## config.mk

```make
export PLATFORM = asap7
export DESIGN_NAME = dvp_frame_gen_flat
export DESIGN_NICKNAME = d
export VERILOG_FILES = /design/src/rtl/dvp_frame_gen_if.sv /design/src/rtl/dvp_frame_gen.sv /design/src/flat_wrapper.sv
export SDC_FILE = /design/constraint.sdc
export NUM_CORES = 1
export LEC_CHECK = 0
export ABC_AREA = 0
export BUFFER_PORTS_ARGS = -buffer_cell BUFx2_ASAP7_75t_R
export CAP_MARGIN = 20
export CORE_ASPECT_RATIO = 0.9
export CORE_MARGIN = 1
export CORE_UTILIZATION = 65
export CORNER = BC
export CTS_CLUSTER_DIAMETER = 20
export DETAILED_ROUTE_END_ITERATION = 10
export PLACE_DENSITY = 0.95
export SLEW_MARGIN = 20
export SYNTH_ARGS = -nofsm -noshare
export SYNTH_HDL_FRONTEND = slang
export SYNTH_SLANG_ARGS = --single-unit
export TNS_END_PERCENT = 30
```

## constraint.sdc

```tcl
# times in ps, capacitances in fF
create_clock -name clk -period 670 [get_ports clk]
set_input_delay 134 -clock clk [delete_from_list [all_inputs] [get_ports clk]]
set_output_delay 134 -clock clk [all_outputs]
set_load 0.5 [all_outputs]
```

## src/rtl/dvp_frame_gen_if.sv

```systemverilog
// DVP capture-side video bus: vsync, href and the pixel byte.
// The master drives all three; the slave only samples them.
interface dvp_frame_gen_if;
   logic       vsync;
   logic       href;
   logic [7:0] pdata;

   modport master (output vsync, href, pdata);
   modport slave  (input  vsync, href, pdata);
endinterface

```

## src/rtl/dvp_frame_gen.sv

```systemverilog
// OV7670-style DVP test-pattern frame generator driving vsync/href/pdata.
// Latency: frame_start one clock after enable is seen at a frame boundary; no backpressure, free-running.
module dvp_frame_gen #(
   parameter int H_PIXELS    = 320,
   parameter int V_LINES     = 240,
   parameter int H_BLANK     = 144,
   parameter int VSYNC_LINES = 3,
   parameter int V_BACK      = 17,
   parameter int V_FRONT     = 10
) (
   input  logic                   clk,
   input  logic                   reset,
   input  logic                   enable,
   input  logic [1:0]             pattern_sel,
   input  logic [7:0]             const_data,
   dvp_frame_gen_if.master        dvp,
   output logic                   frame_start,
   output logic                   frame_done,
   output logic                   busy,
   output logic [15:0]            frame_cnt
);

   localparam int LINE_LEN  = 2 * H_PIXELS + H_BLANK;
   localparam int BYTES     = 2 * H_PIXELS;
   localparam int MAX_VB    = (VSYNC_LINES > V_BACK) ? VSYNC_LINES : V_BACK;
   localparam int MAX_FA    = (V_FRONT > V_LINES) ? V_FRONT : V_LINES;
   localparam int MAX_LINES = (MAX_VB > MAX_FA) ? MAX_VB : MAX_FA;
   localparam int COL_W     = ($clog2(LINE_LEN) > 10) ? $clog2(LINE_LEN) : 10;
   localparam int LN_W      = ($clog2(MAX_LINES) > 9) ? $clog2(MAX_LINES) : 9;

   localparam logic [COL_W-1:0] COL_LAST   = COL_W'(LINE_LEN - 1);
   localparam logic [COL_W-1:0] ACT_BYTES  = COL_W'(BYTES);
   localparam logic [LN_W-1:0]  FRONT_LAST = LN_W'(V_FRONT - 1);

   typedef enum logic [2:0] {IDLE, VSYNC, VBACK, ACTIVE, VFRONT} state_t;

   state_t           state;
   logic [COL_W-1:0] col;
   logic [COL_W-1:0] col_nxt;
   logic [LN_W-1:0]  line;
   logic [LN_W-1:0]  line_nxt;
   logic [LN_W-1:0]  seg_last;
   logic             line_end;
   logic             seg_end;
   logic [1:0]       pat_q;
   logic [7:0]       const_q;

   // col counts clocks inside one line period, line counts line periods inside the current state
   always_comb begin
      seg_last = '0;
      case (state)
         VSYNC:   seg_last = LN_W'(VSYNC_LINES - 1);
         VBACK:   seg_last = LN_W'(V_BACK - 1);
         ACTIVE:  seg_last = LN_W'(V_LINES - 1);
         VFRONT:  seg_last = FRONT_LAST;
         default: seg_last = '0;
      endcase
      line_end = (col == COL_LAST);
      seg_end  = line_end && (line == seg_last);
      col_nxt  = line_end ? '0 : col + 1'b1;
      line_nxt = seg_end ? '0 : (line_end ? line + 1'b1 : line);
   end

   function automatic logic [7:0] pix(input logic [1:0] p, input logic [7:0] k,
                                      input logic [7:0] b, input logic [7:0] y);
      case (p)
         2'd0:    return b;
         2'd1:    return y;
         2'd2:    return k;
         default: return {y[3:0], b[4:1]};
      endcase
   endfunction

   always_ff @(posedge clk) begin
      if (reset) begin
         state       <= IDLE;
         col         <= '0;
         line        <= '0;
         pat_q       <= '0;
         const_q     <= '0;
         dvp.vsync   <= 1'b0;
         dvp.href    <= 1'b0;
         dvp.pdata   <= '0;
         frame_start <= 1'b0;
         frame_done  <= 1'b0;
         busy        <= 1'b0;
         frame_cnt   <= '0;
      end else begin
         frame_start <= 1'b0;
         frame_done  <= 1'b0;
         case (state)
            IDLE: begin
               if (enable) begin
                  state       <= VSYNC;
                  col         <= '0;
                  line        <= '0;
                  pat_q       <= pattern_sel;
                  const_q     <= const_data;
                  frame_start <= 1'b1;
                  dvp.vsync   <= 1'b1;
                  busy        <= 1'b1;
               end
            end
            VSYNC: begin
               col  <= col_nxt;
               line <= line_nxt;
               if (seg_end) begin
                  state     <= VBACK;
                  dvp.vsync <= 1'b0;
               end
            end
            VBACK: begin
               col  <= col_nxt;
               line <= line_nxt;
               if (seg_end) begin
                  state     <= ACTIVE;
                  dvp.href  <= 1'b1;
                  dvp.pdata <= pix(pat_q, const_q, 8'd0, 8'd0);
               end
            end
            ACTIVE: begin
               col  <= col_nxt;
               line <= line_nxt;
               if (seg_end) begin
                  state     <= VFRONT;
                  dvp.href  <= 1'b0;
                  dvp.pdata <= '0;
               end else if (col_nxt < ACT_BYTES) begin
                  dvp.href  <= 1'b1;
                  dvp.pdata <= pix(pat_q, const_q, col_nxt[7:0], line_nxt[7:0]);
               end else begin
                  dvp.href  <= 1'b0;
                  dvp.pdata <= '0;
               end
            end
            VFRONT: begin
               col  <= col_nxt;
               line <= line_nxt;
               // raise frame_done so it is visible during the final VFRONT clock
               if (line_nxt == FRONT_LAST && col_nxt == COL_LAST)
                  frame_done <= 1'b1;
               if (seg_end) begin
                  frame_cnt <= frame_cnt + 16'd1;
                  if (enable) begin
                     state       <= VSYNC;
                     pat_q       <= pattern_sel;
                     const_q     <= const_data;
                     frame_start <= 1'b1;
                     dvp.vsync   <= 1'b1;
                  end else begin
                     state <= IDLE;
                     busy  <= 1'b0;
                  end
               end
            end
            default: state <= IDLE;
         endcase
      end
   end

endmodule

```

## src/flat_wrapper.sv

```systemverilog
// flat-port wrapper written by rule: the top's interface ports become plain ports
module dvp_frame_gen_flat 
#(
   parameter int H_PIXELS    = 320,
   parameter int V_LINES     = 240,
   parameter int H_BLANK     = 144,
   parameter int VSYNC_LINES = 3,
   parameter int V_BACK      = 17,
   parameter int V_FRONT     = 10
)
  (clk, reset, enable, pattern_sel, const_data, frame_start, frame_done, busy, frame_cnt, dvp_vsync, dvp_href, dvp_pdata);
  dvp_frame_gen_if dvp_i ();
  input  logic clk;
  input  logic reset;
  input  logic enable;
  input  logic [1:0] pattern_sel;
  input  logic [7:0] const_data;
  output logic frame_start;
  output logic frame_done;
  output logic busy;
  output logic [15:0] frame_cnt;
  output wire logic [$bits(dvp_i.vsync)-1:0] dvp_vsync;
  output wire logic [$bits(dvp_i.href)-1:0] dvp_href;
  output wire logic [$bits(dvp_i.pdata)-1:0] dvp_pdata;
  assign dvp_vsync = dvp_i.vsync;
  assign dvp_href = dvp_i.href;
  assign dvp_pdata = dvp_i.pdata;
  dvp_frame_gen #(.H_PIXELS(H_PIXELS), .V_LINES(V_LINES), .H_BLANK(H_BLANK), .VSYNC_LINES(VSYNC_LINES), .V_BACK(V_BACK), .V_FRONT(V_FRONT)) u_core (.clk(clk), .reset(reset), .enable(enable), .pattern_sel(pattern_sel), .const_data(const_data), .dvp(dvp_i), .frame_start(frame_start), .frame_done(frame_done), .busy(busy), .frame_cnt(frame_cnt));
endmodule
```

; Yosys cells after proc, flatten, opt, wreduce, memory -nomap -nowiden
; Index checks and enable logic that the tools add are counted.
[word_totals]
reg_bits = 61
in_bits = 13
output_inout_bits = 29
wordCells = 93
[op_classes]
n_addsub = 3
n_lt_le_gt_ge = 1
n_eq_ne = 16
muxes = 43
bitwise = 1
reduce_logical = 17
[ops]
columns = op, n
row1 = 8-bit two-way mux, 6
row2 = 8-bit one-hot mux with 2 select lines, 2
row3 = 8-bit one-hot mux with 4 select lines, 1
row4 = 9-bit two-way mux, 3
row5 = 8-bit one-hot mux with 3 select lines, 1
row6 = 10-bit == test (second input constant), 2
row7 = 10-bit two-way mux, 2
row8 = 10-bit one-hot mux with 2 select lines, 1
row9 = 9-bit one-hot mux with 2 select lines, 1
row10 = 16-bit by 1-bit adder with 16-bit output (second input constant), 1
row11 = 3-bit two-way mux, 5
row12 = 3-bit one-hot mux with 5 select lines, 1
row13 = 1-bit two-way mux, 13
row14 = 10-bit by 1-bit adder with 10-bit output (second input constant), 1
row15 = 10-bit less-than comparator (second input constant), 1
row16 = 9-bit by 1-bit adder with 9-bit output (second input constant), 1
row17 = 9-bit by 4-bit == test with 1-bit output (second input constant), 1
row18 = 9-bit by 8-bit == test with 1-bit output, 1
row19 = 2-bit by 1-bit != test with 1-bit output (second input constant), 4
row20 = 2-bit AND reduction, 4
row21 = 3-bit by 2-bit == test with 1-bit output (second input constant), 2
row22 = 1-bit one-hot mux with 2 select lines, 3
row23 = 2-bit nonzero test, 3
row24 = 5-bit AND reduction, 1
row25 = other kinds (17), 20

; Longest topological paths before layout
; Gate-level depths: netlist (run 1).
[logic_depth]
depth_word = 9
ltp_mapped = 10
ltp_nobuf = 7

; Worst setup path after synthesis (run 1)
; No wires, ideal clock.
[synth_path]
path_kind = register to register
startpoint = register u_core.col[0]
endpoint = register u_core.frame_done
setup_ps = 15.4
t_arrival_ps = 239.7
required_ps = 654.6
setup_slack_ps = 414.9
path_stages_with_launch = 8
n_path_buf = 1
synth_period_minus_slack_ps = 255.1
cell_sequence = DFFHQNx1 OR4x2 BUFx3 OR3x1 XNOR2x2 AND4x1 AND5x1 AND4x1
[synth_via]
elab_chain_len = 6
elab_cells_between_ends = 10
cone_classes = add/sub: 1 / eq/ne: 3 / mux: 4 / reduce/logical: 2
[synth_rtl]
columns = item, line_no
row1 = "start, declared", dvp_frame_gen.sv:38  ; logic [COL_W-1:0] col;
row2 = "start signal, assigned", dvp_frame_gen.sv:105  ; col <= col_nxt;
row3 = "start signal, assigned", dvp_frame_gen.sv:113  ; col <= col_nxt;
row4 = "start signal, assigned", dvp_frame_gen.sv:122  ; col <= col_nxt;
row5 = branches (longest 4 deep; another with 10-bit by 1-bit adder with 10-bit output), --
row6 = 1-bit logical AND (*), dvp_frame_gen.sv:140  ; if (line_nxt == FRONT_LAST && col_nxt == COL_LAST)
row7 = 1-bit two-way mux (*), dvp_frame_gen.sv:140
row8 = "end signal, assigned", dvp_frame_gen.sv:85  ; frame_done <= 1'b0;
row9 = "end signal, assigned", dvp_frame_gen.sv:90  ; frame_done <= 1'b0;
row10 = "end signal, assigned", dvp_frame_gen.sv:141  ; frame_done <= 1'b1;
row11 = "end, declared", dvp_frame_gen.sv:18  ; output logic frame_done,
; Mark *: on every way between the ends.
; A chain may end at the register's enable or synchronous reset.

; Worst setup path after layout (run 1)
[layout_path]
startpoint = register u_core.state[2]
endpoint = register u_core.const_q[5]
[layout_via]
elab_chain_len = 6
elab_cells_between_ends = 12
cone_classes = eq/ne: 6 / mux: 2 / reduce/logical: 4
[layout_rtl]
columns = item, line_no
row1 = "start, declared", dvp_frame_gen.sv:37  ; state_t state;
row2 = "start signal, assigned", dvp_frame_gen.sv:76  ; state <= IDLE;
row3 = "start signal, assigned", dvp_frame_gen.sv:94  ; state <= VSYNC;
row4 = "start signal, assigned", dvp_frame_gen.sv:108  ; state <= VBACK;
row5 = 3-bit == test (tied with other cells), "dvp_frame_gen.sv:51, dvp_frame_gen.sv:91"
row6 = 8-bit one-hot mux with 4 select lines, dvp_frame_gen.sv:51  ; case (state)
row7 = 9-bit by 8-bit == test with 1-bit output, dvp_frame_gen.sv:59  ; seg_end = line_end && (line == seg_last);
row8 = 1-bit logical AND, dvp_frame_gen.sv:59
row9 = 2-bit by 1-bit != test with 1-bit output (no line), --
row10 = 2-bit AND reduction (no line), --
row11 = "end signal, assigned", dvp_frame_gen.sv:98  ; const_q <= const_data;
row12 = "end signal, assigned", dvp_frame_gen.sv:147  ; const_q <= const_data;
row13 = "end, declared", dvp_frame_gen.sv:46  ; logic [7:0] const_q;
; Parallel ways exist; a longest one is shown, timed or not.

==> results of run 1 <==
sequential cells by signal, summed over array words and instances, names as in the netlist:
name and cells:
u_core.pat_q 2, u_core.frame_start 1, u_core.busy 1, u_core.const_q 8, u_core.dvp.pdata 8, u_core.state 3, u_core.line 9, u_core.col 10
u_core.dvp.href 1, u_core.dvp.vsync 1, u_core.frame_done 1, u_core.frame_cnt 16
cell usage in the layout, fill, tap and decap left out, drive strengths merged:
cell	Yosys	layout
NAND3	1	1
AOI221	4	4
NOR2	19	19
AO211	2	2
OA31	1	1
OR3	33	33
AND3	16	16
OA211	30	30
AO31	1	1
AO21	31	31
INV	60	63
XNOR2	16	16
AND5	3	3
OR4	16	16
NOR3	2	2
AO222	1	1
AND4	8	8
AOI21	12	12
OR5	7	7
AOI211	3	3
AO221	4	4
AO32	6	6
OR2	6	6
AND2	31	31
OA22	2	2
XOR2	2	2
AOI22	2	2
OAI22	4	4
BUF	32	54
NAND2	25	25
AO22	2	2
DFFHQN	61	61
OA21	9	9
OAI21	11	11
worst min path at each step:
stage,slack (ps),to
after floorplan,38,u_core.dvp.href$_SDFFE_PP0P_
after global placement,39,u_core.dvp.href$_SDFFE_PP0P_
after detailed placement,40,u_core.dvp.href$_SDFFE_PP0P_
after CTS,41,u_core.dvp.href$_SDFFE_PP0P_
after global routing,44,u_core.dvp.href$_SDFFE_PP0P_
final,41,u_core.dvp.href$_SDFFE_PP0P_
cell families (layout without fill, tap and decap cells):
family | after synthesis | in the layout | synth area share
flops | 61 | 61 | 0.311
simple gates | 167 | 167 | 0.280
buf+inv | 92 | 117 | 0.0961
compound gates | 125 | 125 | 0.262
xor+xnor | 18 | 18 | 0.0512
cell type report:
cell class,instances,share of cell area
inverter,60,0.0442
multi-input combinational,310,0.556
tap,64,0.0306
clock inverter,3,0.00454
clock buffer,13,0.0248
timing repair buffer,41,0.0490
sequential,61,0.291
worst register-to-register path, stage by stage (launching register included):
cell	delay, ps
DFFHQNx1	70
INVx2	25
OR3x1	42
AOI22x1	24
AOI21x1	29
AO21x1	51
NAND2x1	51
OA211x2	31
through the flow:
stage / total power, mW / utilization
2_1_floorplan: 0.176 / -
3_3_place_gp: 0.179 / 0.698
3_5_place_dp: 0.180 / 0.698
4_1_cts: 0.287 / 0.719
5_1_grt: 0.293 / 0.719
6_report: 0.288 / 0.719
per-layer routing:
layer | up-vias | GRT usage | part of all wire
M2 | 2324 | 0.268 | 0.35
M5 | 0 | 0.0268 | 0.025
M6 | 0 | 0 | 0
M4 | 41 | 0.0348 | 0.14
M7 | - | 0 | 0
M1 | 1667 | - | -
M3 | 381 | 0.220 | 0.49
power breakdown:
group	leakage, nW	switching (mW)	total (mW)	internal [mW]
Sequential	10.0	0.00471	0.144	0.140
Combinational	27.0	0.0164	0.0306	0.0142
Clock	1.42	0.0565	0.113	0.0564
==> out/results.tsv, run 1 <==
metric	value	unit
Setup crit start kind	flop	
Worst-Skew Late Latency	47	ps
Max H-tree Level	3	
Hold/Removal Path Class	flop to flop	
Worst Hold Launch	u_core.dvp.href$_SDFFE_PP0P_	
Hold Path Cell Cnt	1	
Buf+Inv Stages, Crit Path	1	
worst r2r src	u_core.state[2]$_SDFFE_PP0P_	
Root Driver	BUFx2	
Setup crit end	u_core.const_q[5]$_SDFFE_PP0P_	
vias in the first global route	3930	
worst path required time	708	ps
Setup CP Type	flop to flop	
Finished Cell Area	61.0	µm²
Ys Warns	1	
TritonCTS clock tree	built	
gp weighted congestion	0.585	
wire length of the first global-routing pass	1.90	mm
Synth area leaders	DFFHQNx1 (31%), OA211x2 (6.1%), OR3x1 (5.0%)	
dpl ws	303	ps
final setup TNS	0	ps
routed wire length per instance	2.13	µm
most common cell in the netlist	DFFHQNx1	
ant diodes	0	
DR WL M3	574	µm
Syn Inst Count	463	
DRC Markers	0	
top cells by count, synth	DFFHQNx1 (61), INVx1 (57), OR3x1 (33)	
clk sinks	61	
critical path capture point type	flop	
worst path cell trace	INVx2 > OR3x1 > AOI22x1 > AOI21x1 > AO21x1 > NAND2x1 > OA211x2	
P&R area growth vs syn	6.73	%
leakage power	38.4	nW
clk_skew	3.87	ps
via/cell ratio	7.99	
dpl cells	536	
cell taking the most area after synthesis	DFFHQNx1	
hold slack	40.9	ps
Routed Wire Length	1.18	mm
FFs w/ async S/R, synth	0	
final hold vios	0	
# setup viols final	0	
Synth cell types	45	
nets@finish	496	
cell family with most CP delay	compound AO/OA/AOI/OAI gates	
clock period minus worst slack	332	ps
RSZ-0062 raised after global routing	false	
worst r2r path cells	7	
Placed Instance Area	59.3	µm²
Final ANT Viol Nets	0	
Routed M2 length	407	µm
sequential area share after synthesis	0.311	
FF+latch area	17.8	µm²
register-to-register setup slack	338	ps
post-cts sizing count	0	
Rows	32	
status	completed	
die area	130	µm²
largest net degree at the start of global routing	47	
CORE AREA	84.9	µm²
Fmax achieved	3010	MHz
final cell count without fillers	552	
CP Depth	7	
postcts setup bufs	0	
Synth Flop Type	DFFHQNx1	
Starting Density	0.674	
Worst Max-Slew Pin Slew	225	ps
I/O pin count	42	
Final Max Tran Viols	0	
Worst path max stage delay	70	ps
CP max stage cell	DFFHQNx1	
Post-Syn Area	57.2	µm²
RR Endpoint	u_core.const_q[5]$_SDFFE_PP0P_	
post-synthesis area per instance	0.124	µm²
PD cells	4720	nW/µm²
crit path DAT	369	ps
worst rel slew slack	0.297	
die width	11.9	µm
Final period util	0.495	
M4 routed WL	167	µm
Synth top area share	0.311	
GRT Residual Overflow	0	
CTS buffer count	9	
area of the multi-input gates	33.9	µm²
CP Max Fanout	13	
IO buf count	41	
First DRT Iteration DRCs	121	
DR pass1 iterations	4	
Final HPWL DP	878	µm
hold buffers post-CTS	0	
Seq cells post-synth	61	
gr usage total	0.113	
fillers	398	
VDD IR-drop max	1.56	mV
vias	4413	
Reg clk slew, reported paths	26	ps
net count after synthesis	476	
Setup WS post-layout	338	ps
ratio of cells with drive above 1 in the final layout	0.340	
max cap viols	0	
CTS Buffer Depth	2	
Worst setup startpoint	u_core.state[2]$_SDFFE_PP0P_	
Vert. Die Dim	10.9	µm
No activity file was read; power rests on OpenSTA's default activity.
==> run 2, diff against run 1 <==
--- a/config.mk
+++ b/config.mk
@@ -5,16 +5,16 @@
 export SDC_FILE = /design/constraint.sdc
 export NUM_CORES = 1
 export LEC_CHECK = 0
-export ABC_AREA = 0
+export ABC_AREA = 1
 export BUFFER_PORTS_ARGS = -buffer_cell BUFx2_ASAP7_75t_R
 export CAP_MARGIN = 20
 export CORE_ASPECT_RATIO = 0.9
 export CORE_MARGIN = 1
-export CORE_UTILIZATION = 65
+export CORE_UTILIZATION = 61
 export CORNER = BC
 export CTS_CLUSTER_DIAMETER = 20
 export DETAILED_ROUTE_END_ITERATION = 10
-export PLACE_DENSITY = 0.95
+export PLACE_DENSITY = 0.94
 export SLEW_MARGIN = 20
 export SYNTH_ARGS = -nofsm -noshare
 export SYNTH_HDL_FRONTEND = slang
==> constraint.sdc (replaced) <==
# times in ps, capacitances in fF
create_clock -name clk -period 320 [get_ports clk]
set_input_delay 64 -clock clk [delete_from_list [all_inputs] [get_ports clk]]
set_output_delay 64 -clock clk [all_outputs]
set_load 0.5 [all_outputs]
==> run 2 against run 1 <==
Against the previous run: final cell count rose by 20%; critical path depth rose by 4; via count rose by 7.0%; maximum frequency rose by 11%; combinational power rose to 14 times the previous value; routed wire length rose by 14%; final area rose by 18%.
==> out/results.tsv, run 2 <==
metric	value	unit
status	completed	
post-synthesis area per instance	0.120	µm²
CORE AREA	107	µm²
gp weighted congestion	0.598	
die width	13.0	µm
Synth Flop Type	DFFHQNx1	
DR WL M3	691	µm
PD cells	16200	nW/µm²
top cells by count, synth	INVx1 (75), DFFHQNx1 (61), NOR2x1 (54)	
Synth area leaders	DFFHQNx1 (27%), OAI21x1 (7.2%), NOR2x1 (7.1%)	
commonest non-fill, non-tap cell in the layout	INVx1	
Largest register FFs	16	
wire length of the first global-routing pass	2.18	mm
worst r2r src	u_core.state[0]$_SDFFE_PP0P_	
I/O pin count	42	
# setup viols final	0	
most frequent cells in the layout	INVx1 (75), DFFHQNx1 (61), NOR2x1 (54)	
final hold vios	0	
Worst path max stage delay	69	ps
Max H-tree Level	3	
VDD IR-drop max	8.47	mV
largest family of logic cells by synthesized area	simple AND/OR/NAND/NOR gates	
worst path cell trace	INVx1 > NAND2x2 > OAI21x1 > NAND2x1 > NOR2x2 > NAND2x2 > AO21x2 > NOR2x2 > INVx4 > OAI21x1 > AOI21x1	
routed wire length per instance	2.03	µm
DRC Markers	0	
TritonCTS clock tree	built	
postcts setup bufs	0	
IO buf count	41	
First DRT Iteration DRCs	78	
Fmax achieved	3350	MHz
CP Depth	11	
highest routed layer	M5	
Hold/Removal Path Class	primary input to flop	
FFs w/ async S/R, synth	0	
crit path DAT	334	ps
Root Driver	BUFx4	
Seq cells post-synth	61	
P&R area growth vs syn	8.18	%
register with the most flip-flops	u_core.frame_cnt	
post-cts sizing count	0	
Vert. Die Dim	11.9	µm
largest net degree at the start of global routing	24	
Routed M2 length	460	µm
Finished Cell Area	72.3	µm²
Routed Wire Length	1.34	mm
ant diodes	0	
hold slack	28.6	ps
Worst setup startpoint	u_core.state[0]$_SDFFE_PP0P_	
fillers	464	
GRT Residual Overflow	0	
leakage power	45.5	nW
Synth cell types	37	
worst r2r path cells	11	
most common cell in the netlist	INVx1	
Final ANT Viol Nets	0	
DR pass1 iterations	3	
RR Endpoint	u_core.pat_q[1]$_SDFFE_PP0P_	
total power	1.17	mW
CP max stage cell	DFFHQNx1	
CP Max Fanout	21	
sequential area share after synthesis	0.266	
Worst-Skew Late Latency	47	ps
via/cell ratio	7.13	
M4 routed WL	149	µm
vias in the first global route	4576	
Setup CP Type	flop to flop	
biggest regs	u_core.frame_cnt (16), u_core.col (10), u_core.line (9)	
critical path capture point type	flop	
Layout Utilization	0.678	
Final Max Tran Viols	0	
Setup crit start kind	flop	
Worst Hold Launch	const_data[2]	
Final period util	0.931	
Setup crit end	u_core.pat_q[1]$_SDFFE_PP0P_	
CTS buffer count	9	
Adder-Cell Fraction of Synth Area	0	
max cap viols	0	
cell taking the most area after synthesis	DFFHQNx1	
gr usage total	0.110	
Final HPWL DP	1.04	mm
Synth top area share	0.266	
simple-gate area share of the yosys netlist	0.337	
register-to-register setup slack	22	ps
clock period minus worst slack	298	ps
worst path required time	356	ps
Post-Syn Area	66.8	µm²
Placed Instance Area	69.5	µm²
CTS Buffer Depth	2	
Buf+Inv Stages, Crit Path	2	
Hold Path Cell Cnt	3	
clk_skew	3.27	ps
net count after synthesis	569	
Worst Max-Slew Pin Slew	121	ps
Ys Warns	1	
cell family with most CP delay	simple AND/OR/NAND/NOR gates	
final setup TNS	0	ps
Starting Density	0.627	
die area	155	µm²
worst rel slew slack	0.621	
Reg clk slew, reported paths	18	ps
Syn Inst Count	556	
ratio of cells with drive above 1 in the final layout	0.283	
hold buffers post-CTS	0	
nets@finish	599	
RSZ-0062 raised after global routing	false	
XOR/XNOR Fraction of Synth Area	0.0504	
Rows	36	
clk sinks	61	
compound-gate portion of the synthesized area	0.245	
vias	4724	
==> run 2: changes by cell type after synthesis, sizes merged, moves of 16 or more <==
cell	change
OR3	-33
NOR2	+46
AOI21	+24
INV	+22
NAND2	+35
OA211	-25
XNOR2	-16
XOR2	+19
OAI21	+30
==> run 2: tightest hold or removal path: cells and delay by family <==
kind                   cells  cell delay [ps]
AOI/OAI and AO/OA          2               14
buffers and inverters      1               11
==> run 2: layer usage <==
layer | vias to the layer above | global-route usage
M5 | 0 | 0.0218
M6 | 0 | 0
M7 | - | 0
M2 | 2503 | 0.244
M4 | 48 | 0.0283
M3 | 303 | 0.236
M1 | 1870 | -
==> run 2: layout make-up <==
type	instances	area [µm²]	share of cell area
Multi-Input combinational cell	385	42.2	0.584
Sequential cell	61	17.8	0.246
Inverter	82	3.82	0.0529
Timing Repair Buffer	47	3.57	0.0494
Clock buffer	15	2.65	0.0367
Tap cell	72	2.10	0.0290
Clock inverter	1	0.102	0.00141
==> run 2: worst min path at each step <==
| stage | to | slack [ps] |
|---|---|---|
| floorplan | u_core.const_q[4]$_SDFFE_PP0P_ | 35 |
| global placement | u_core.const_q[5]$_SDFFE_PP0P_ | 36 |
| detailed placement | u_core.const_q[5]$_SDFFE_PP0P_ | 36 |
| CTS | u_core.const_q[2]$_SDFFE_PP0P_ | 30 |
| global route | u_core.const_q[0]$_SDFFE_PP0P_ | 29 |
| finish | u_core.const_q[2]$_SDFFE_PP0P_ | 29 |
==> run 2: report_power, final <==
part / switching (mW) / leakage (nW) / internal [mW] / total, mW
sequential: 0.0491 / 10.0 / 0.354 / 0.403
clock: 0.121 / 2.50 / 0.226 / 0.347
combinational: 0.265 / 33.0 / 0.155 / 0.419
==> run 2: kinds of logic after synthesis <==
group	count (synthesis)
compound gates	146
simple gates	218
flops	61
buf+inv	110
xor+xnor	21
==> run 2: stage by stage <==
stage / instances / setup WS (ps)
6_report: 663 / 21.9
5_1_grt: 663 / 13.7
3_3_place_gp: 647 / 34.4
3_5_place_dp: 647 / 28.4
2_1_floorplan: 556 / 70.6
4_1_cts: 663 / 27.8
==> run 3, diff against run 2 <==
--- a/config.mk
+++ b/config.mk
@@ -15,6 +15,7 @@
 export CTS_CLUSTER_DIAMETER = 20
 export DETAILED_ROUTE_END_ITERATION = 10
 export PLACE_DENSITY = 0.94
+export SETUP_SLACK_MARGIN = 40.0
 export SLEW_MARGIN = 20
 export SYNTH_ARGS = -nofsm -noshare
 export SYNTH_HDL_FRONTEND = slang
==> run 3 against run 2 <==
Against the previous run: via count is 3.7% higher; critical path type unchanged; register-to-register slack improved by 21 ps; largest power group unchanged; global-route usage is 0.13 points higher; routed wire length up 7.4%; total power up 2.9%; largest cell class unchanged; clock power hardly changed.
==> out/results.tsv, run 3 (synthesis gave the netlist of run 2 again) <==
metric	value	unit
status	completed	
IO buf count	41	
Fmax achieved	3610	MHz
worst r2r path cells	13	
nets@finish	612	
RR Endpoint	u_core.pat_q[1]$_SDFFE_PP0P_	
critical path capture point type	flop	
PD cells	16300	nW/µm²
commonest non-fill, non-tap cell in the layout	INVx1	
Final period util	0.865	
Max H-tree Level	3	
wire length of the first global-routing pass	2.20	mm
hold buffers post-CTS	0	
Worst Max-Slew Pin Slew	124	ps
clock period minus worst slack	277	ps
Placed Instance Area	69.5	µm²
I/O pin count	42	
Rows	36	
crit path DAT	313	ps
ant diodes	0	
Worst-Skew Late Latency	47	ps
worst rel slew slack	0.613	
M4 routed WL	170	µm
Setup CP Type	flop to flop	
DRC Markers	0	
Root Driver	BUFx4	
Starting Density	0.627	
ratio of cells with drive above 1 in the final layout	0.308	
Reg clk slew, reported paths	18	ps
gp weighted congestion	0.598	
final setup TNS	0	ps
clk sinks	61	
Setup WS post-layout	43.2	ps
vias in the first global route	4636	
biggest regs	u_core.frame_cnt (16), u_core.col (10), u_core.line (9)	
Final HPWL DP	1.04	mm
CTS Buffer Depth	2	
P&R area growth vs syn	10.3	%
# setup viols final	0	
TritonCTS clock tree	built	
VDD IR-drop max	8.35	mV
RSZ-0062 raised after global routing	false	
Vert. Die Dim	11.9	µm
Routed M2 length	465	µm
Setup crit start kind	flop	
Finished Cell Area	73.7	µm²
CP Max Fanout	21	
most frequent cells in the layout	INVx1 (75), DFFHQNx1 (56), NOR2x1 (54)	
Hold Path Cell Cnt	3	
total power	1.20	mW
Final Max Tran Viols	0	
register-to-register setup slack	43	ps
vias	4901	
dpl cells	647	
routed wire length per instance	2.13	µm
gr usage total	0.111	
worst path required time	357	ps
dpl ws	28.4	ps
GRT Residual Overflow	0	
Hold/Removal Path Class	primary input to flop	
final hold vios	0	
Worst Hold Launch	const_data[2]	
final cell count without fillers	676	
DR WL M3	758	µm
die area	155	µm²
First DRT Iteration DRCs	76	
worst path cell trace	BUFx3 > NOR2x1 > NAND2x1 > INVx1 > NOR2x1 > NAND2x1 > NOR2x2 > NAND2x2 > AO21x2 > NOR2x2 > INVx6 > OAI21x1 > AOI21x1	
largest net degree at the start of global routing	24	
Routed Wire Length	1.44	mm
Largest register FFs	16	
worst r2r src	u_core.state[0]$_SDFFE_PP0P_	
die width	13.0	µm
register with the most flip-flops	u_core.frame_cnt	
Final ANT Viol Nets	0	
Layout Utilization	0.692	
CP max stage cell	DFFHQNx2	
Worst path max stage delay	59	ps
leakage power	47.7	nW
clk_skew	3.79	ps
max cap viols	0	
fillers	439	
endpoint of the worst hold path	u_core.const_q[2]$_SDFFE_PP0P_	
via/cell ratio	7.25	
hold slack	28.5	ps
CORE AREA	107	µm²
CTS buffer count	9	
DR pass1 iterations	4	
==> run 3: what timing repair did <==
item	4_1_cts	5_1_grt
pin swaps	2	2
setup endpoints to repair	22	25
setup buffers	5	8
resized for setup	4	4
==> run 3: worst max-delay path, delay by kind of cell (launching register included) <==
family          cells  cell delay (ps)
flops               1               59
compound gates      3               46
buf+inv             3               45
simple gates        7              103
==> run 3: worst max path at each step <==
stage                                 start                                to  slack [ps]  cells after the start
2_1_floorplan    u_core.col[0]$_SDFFE_PP0P_  u_core.dvp.pdata[3]$_SDFFE_PP0P_          71                     12
5_1_grt        u_core.state[0]$_SDFFE_PP0P_      u_core.pat_q[1]$_SDFFE_PP0P_          35                     13
3_3_place_gp     u_core.col[0]$_SDFFE_PP0P_      u_core.dvp.href$_SDFFE_PP0P_          34                      9
6_report       u_core.state[0]$_SDFFE_PP0P_      u_core.pat_q[1]$_SDFFE_PP0P_          43                     13
4_1_cts          u_core.col[0]$_SDFFE_PP0P_    u_core.const_q[5]$_SDFFE_PP0P_          44                     11
3_5_place_dp     u_core.col[0]$_SDFFE_PP0P_      u_core.dvp.href$_SDFFE_PP0P_          28                      9
==> run 3: per-layer routing <==
metal | track usage | share of wire
M7 | 0 | 0
M6 | 0 | 0
M5 | 0.0221 | 0.033
M4 | 0.0294 | 0.12
M3 | 0.240 | 0.53
M2 | 0.244 | 0.32
==> run 3: final cells by class <==
cell class,count,area [µm²],area share
timing repair buffer,60,4.88,0.0663
tap,72,2.10,0.0285
clock inverter,1,0.102,0.00138
multi-input combinational,385,42.3,0.573
clock buffer,15,2.65,0.0360
inverter,82,3.85,0.0522
sequential,61,17.9,0.242
==> run 3: power breakdown <==
group	switching (mW)	internal [mW]
logic	0.280	0.175
clock network	0.122	0.226
registers	0.0449	0.356
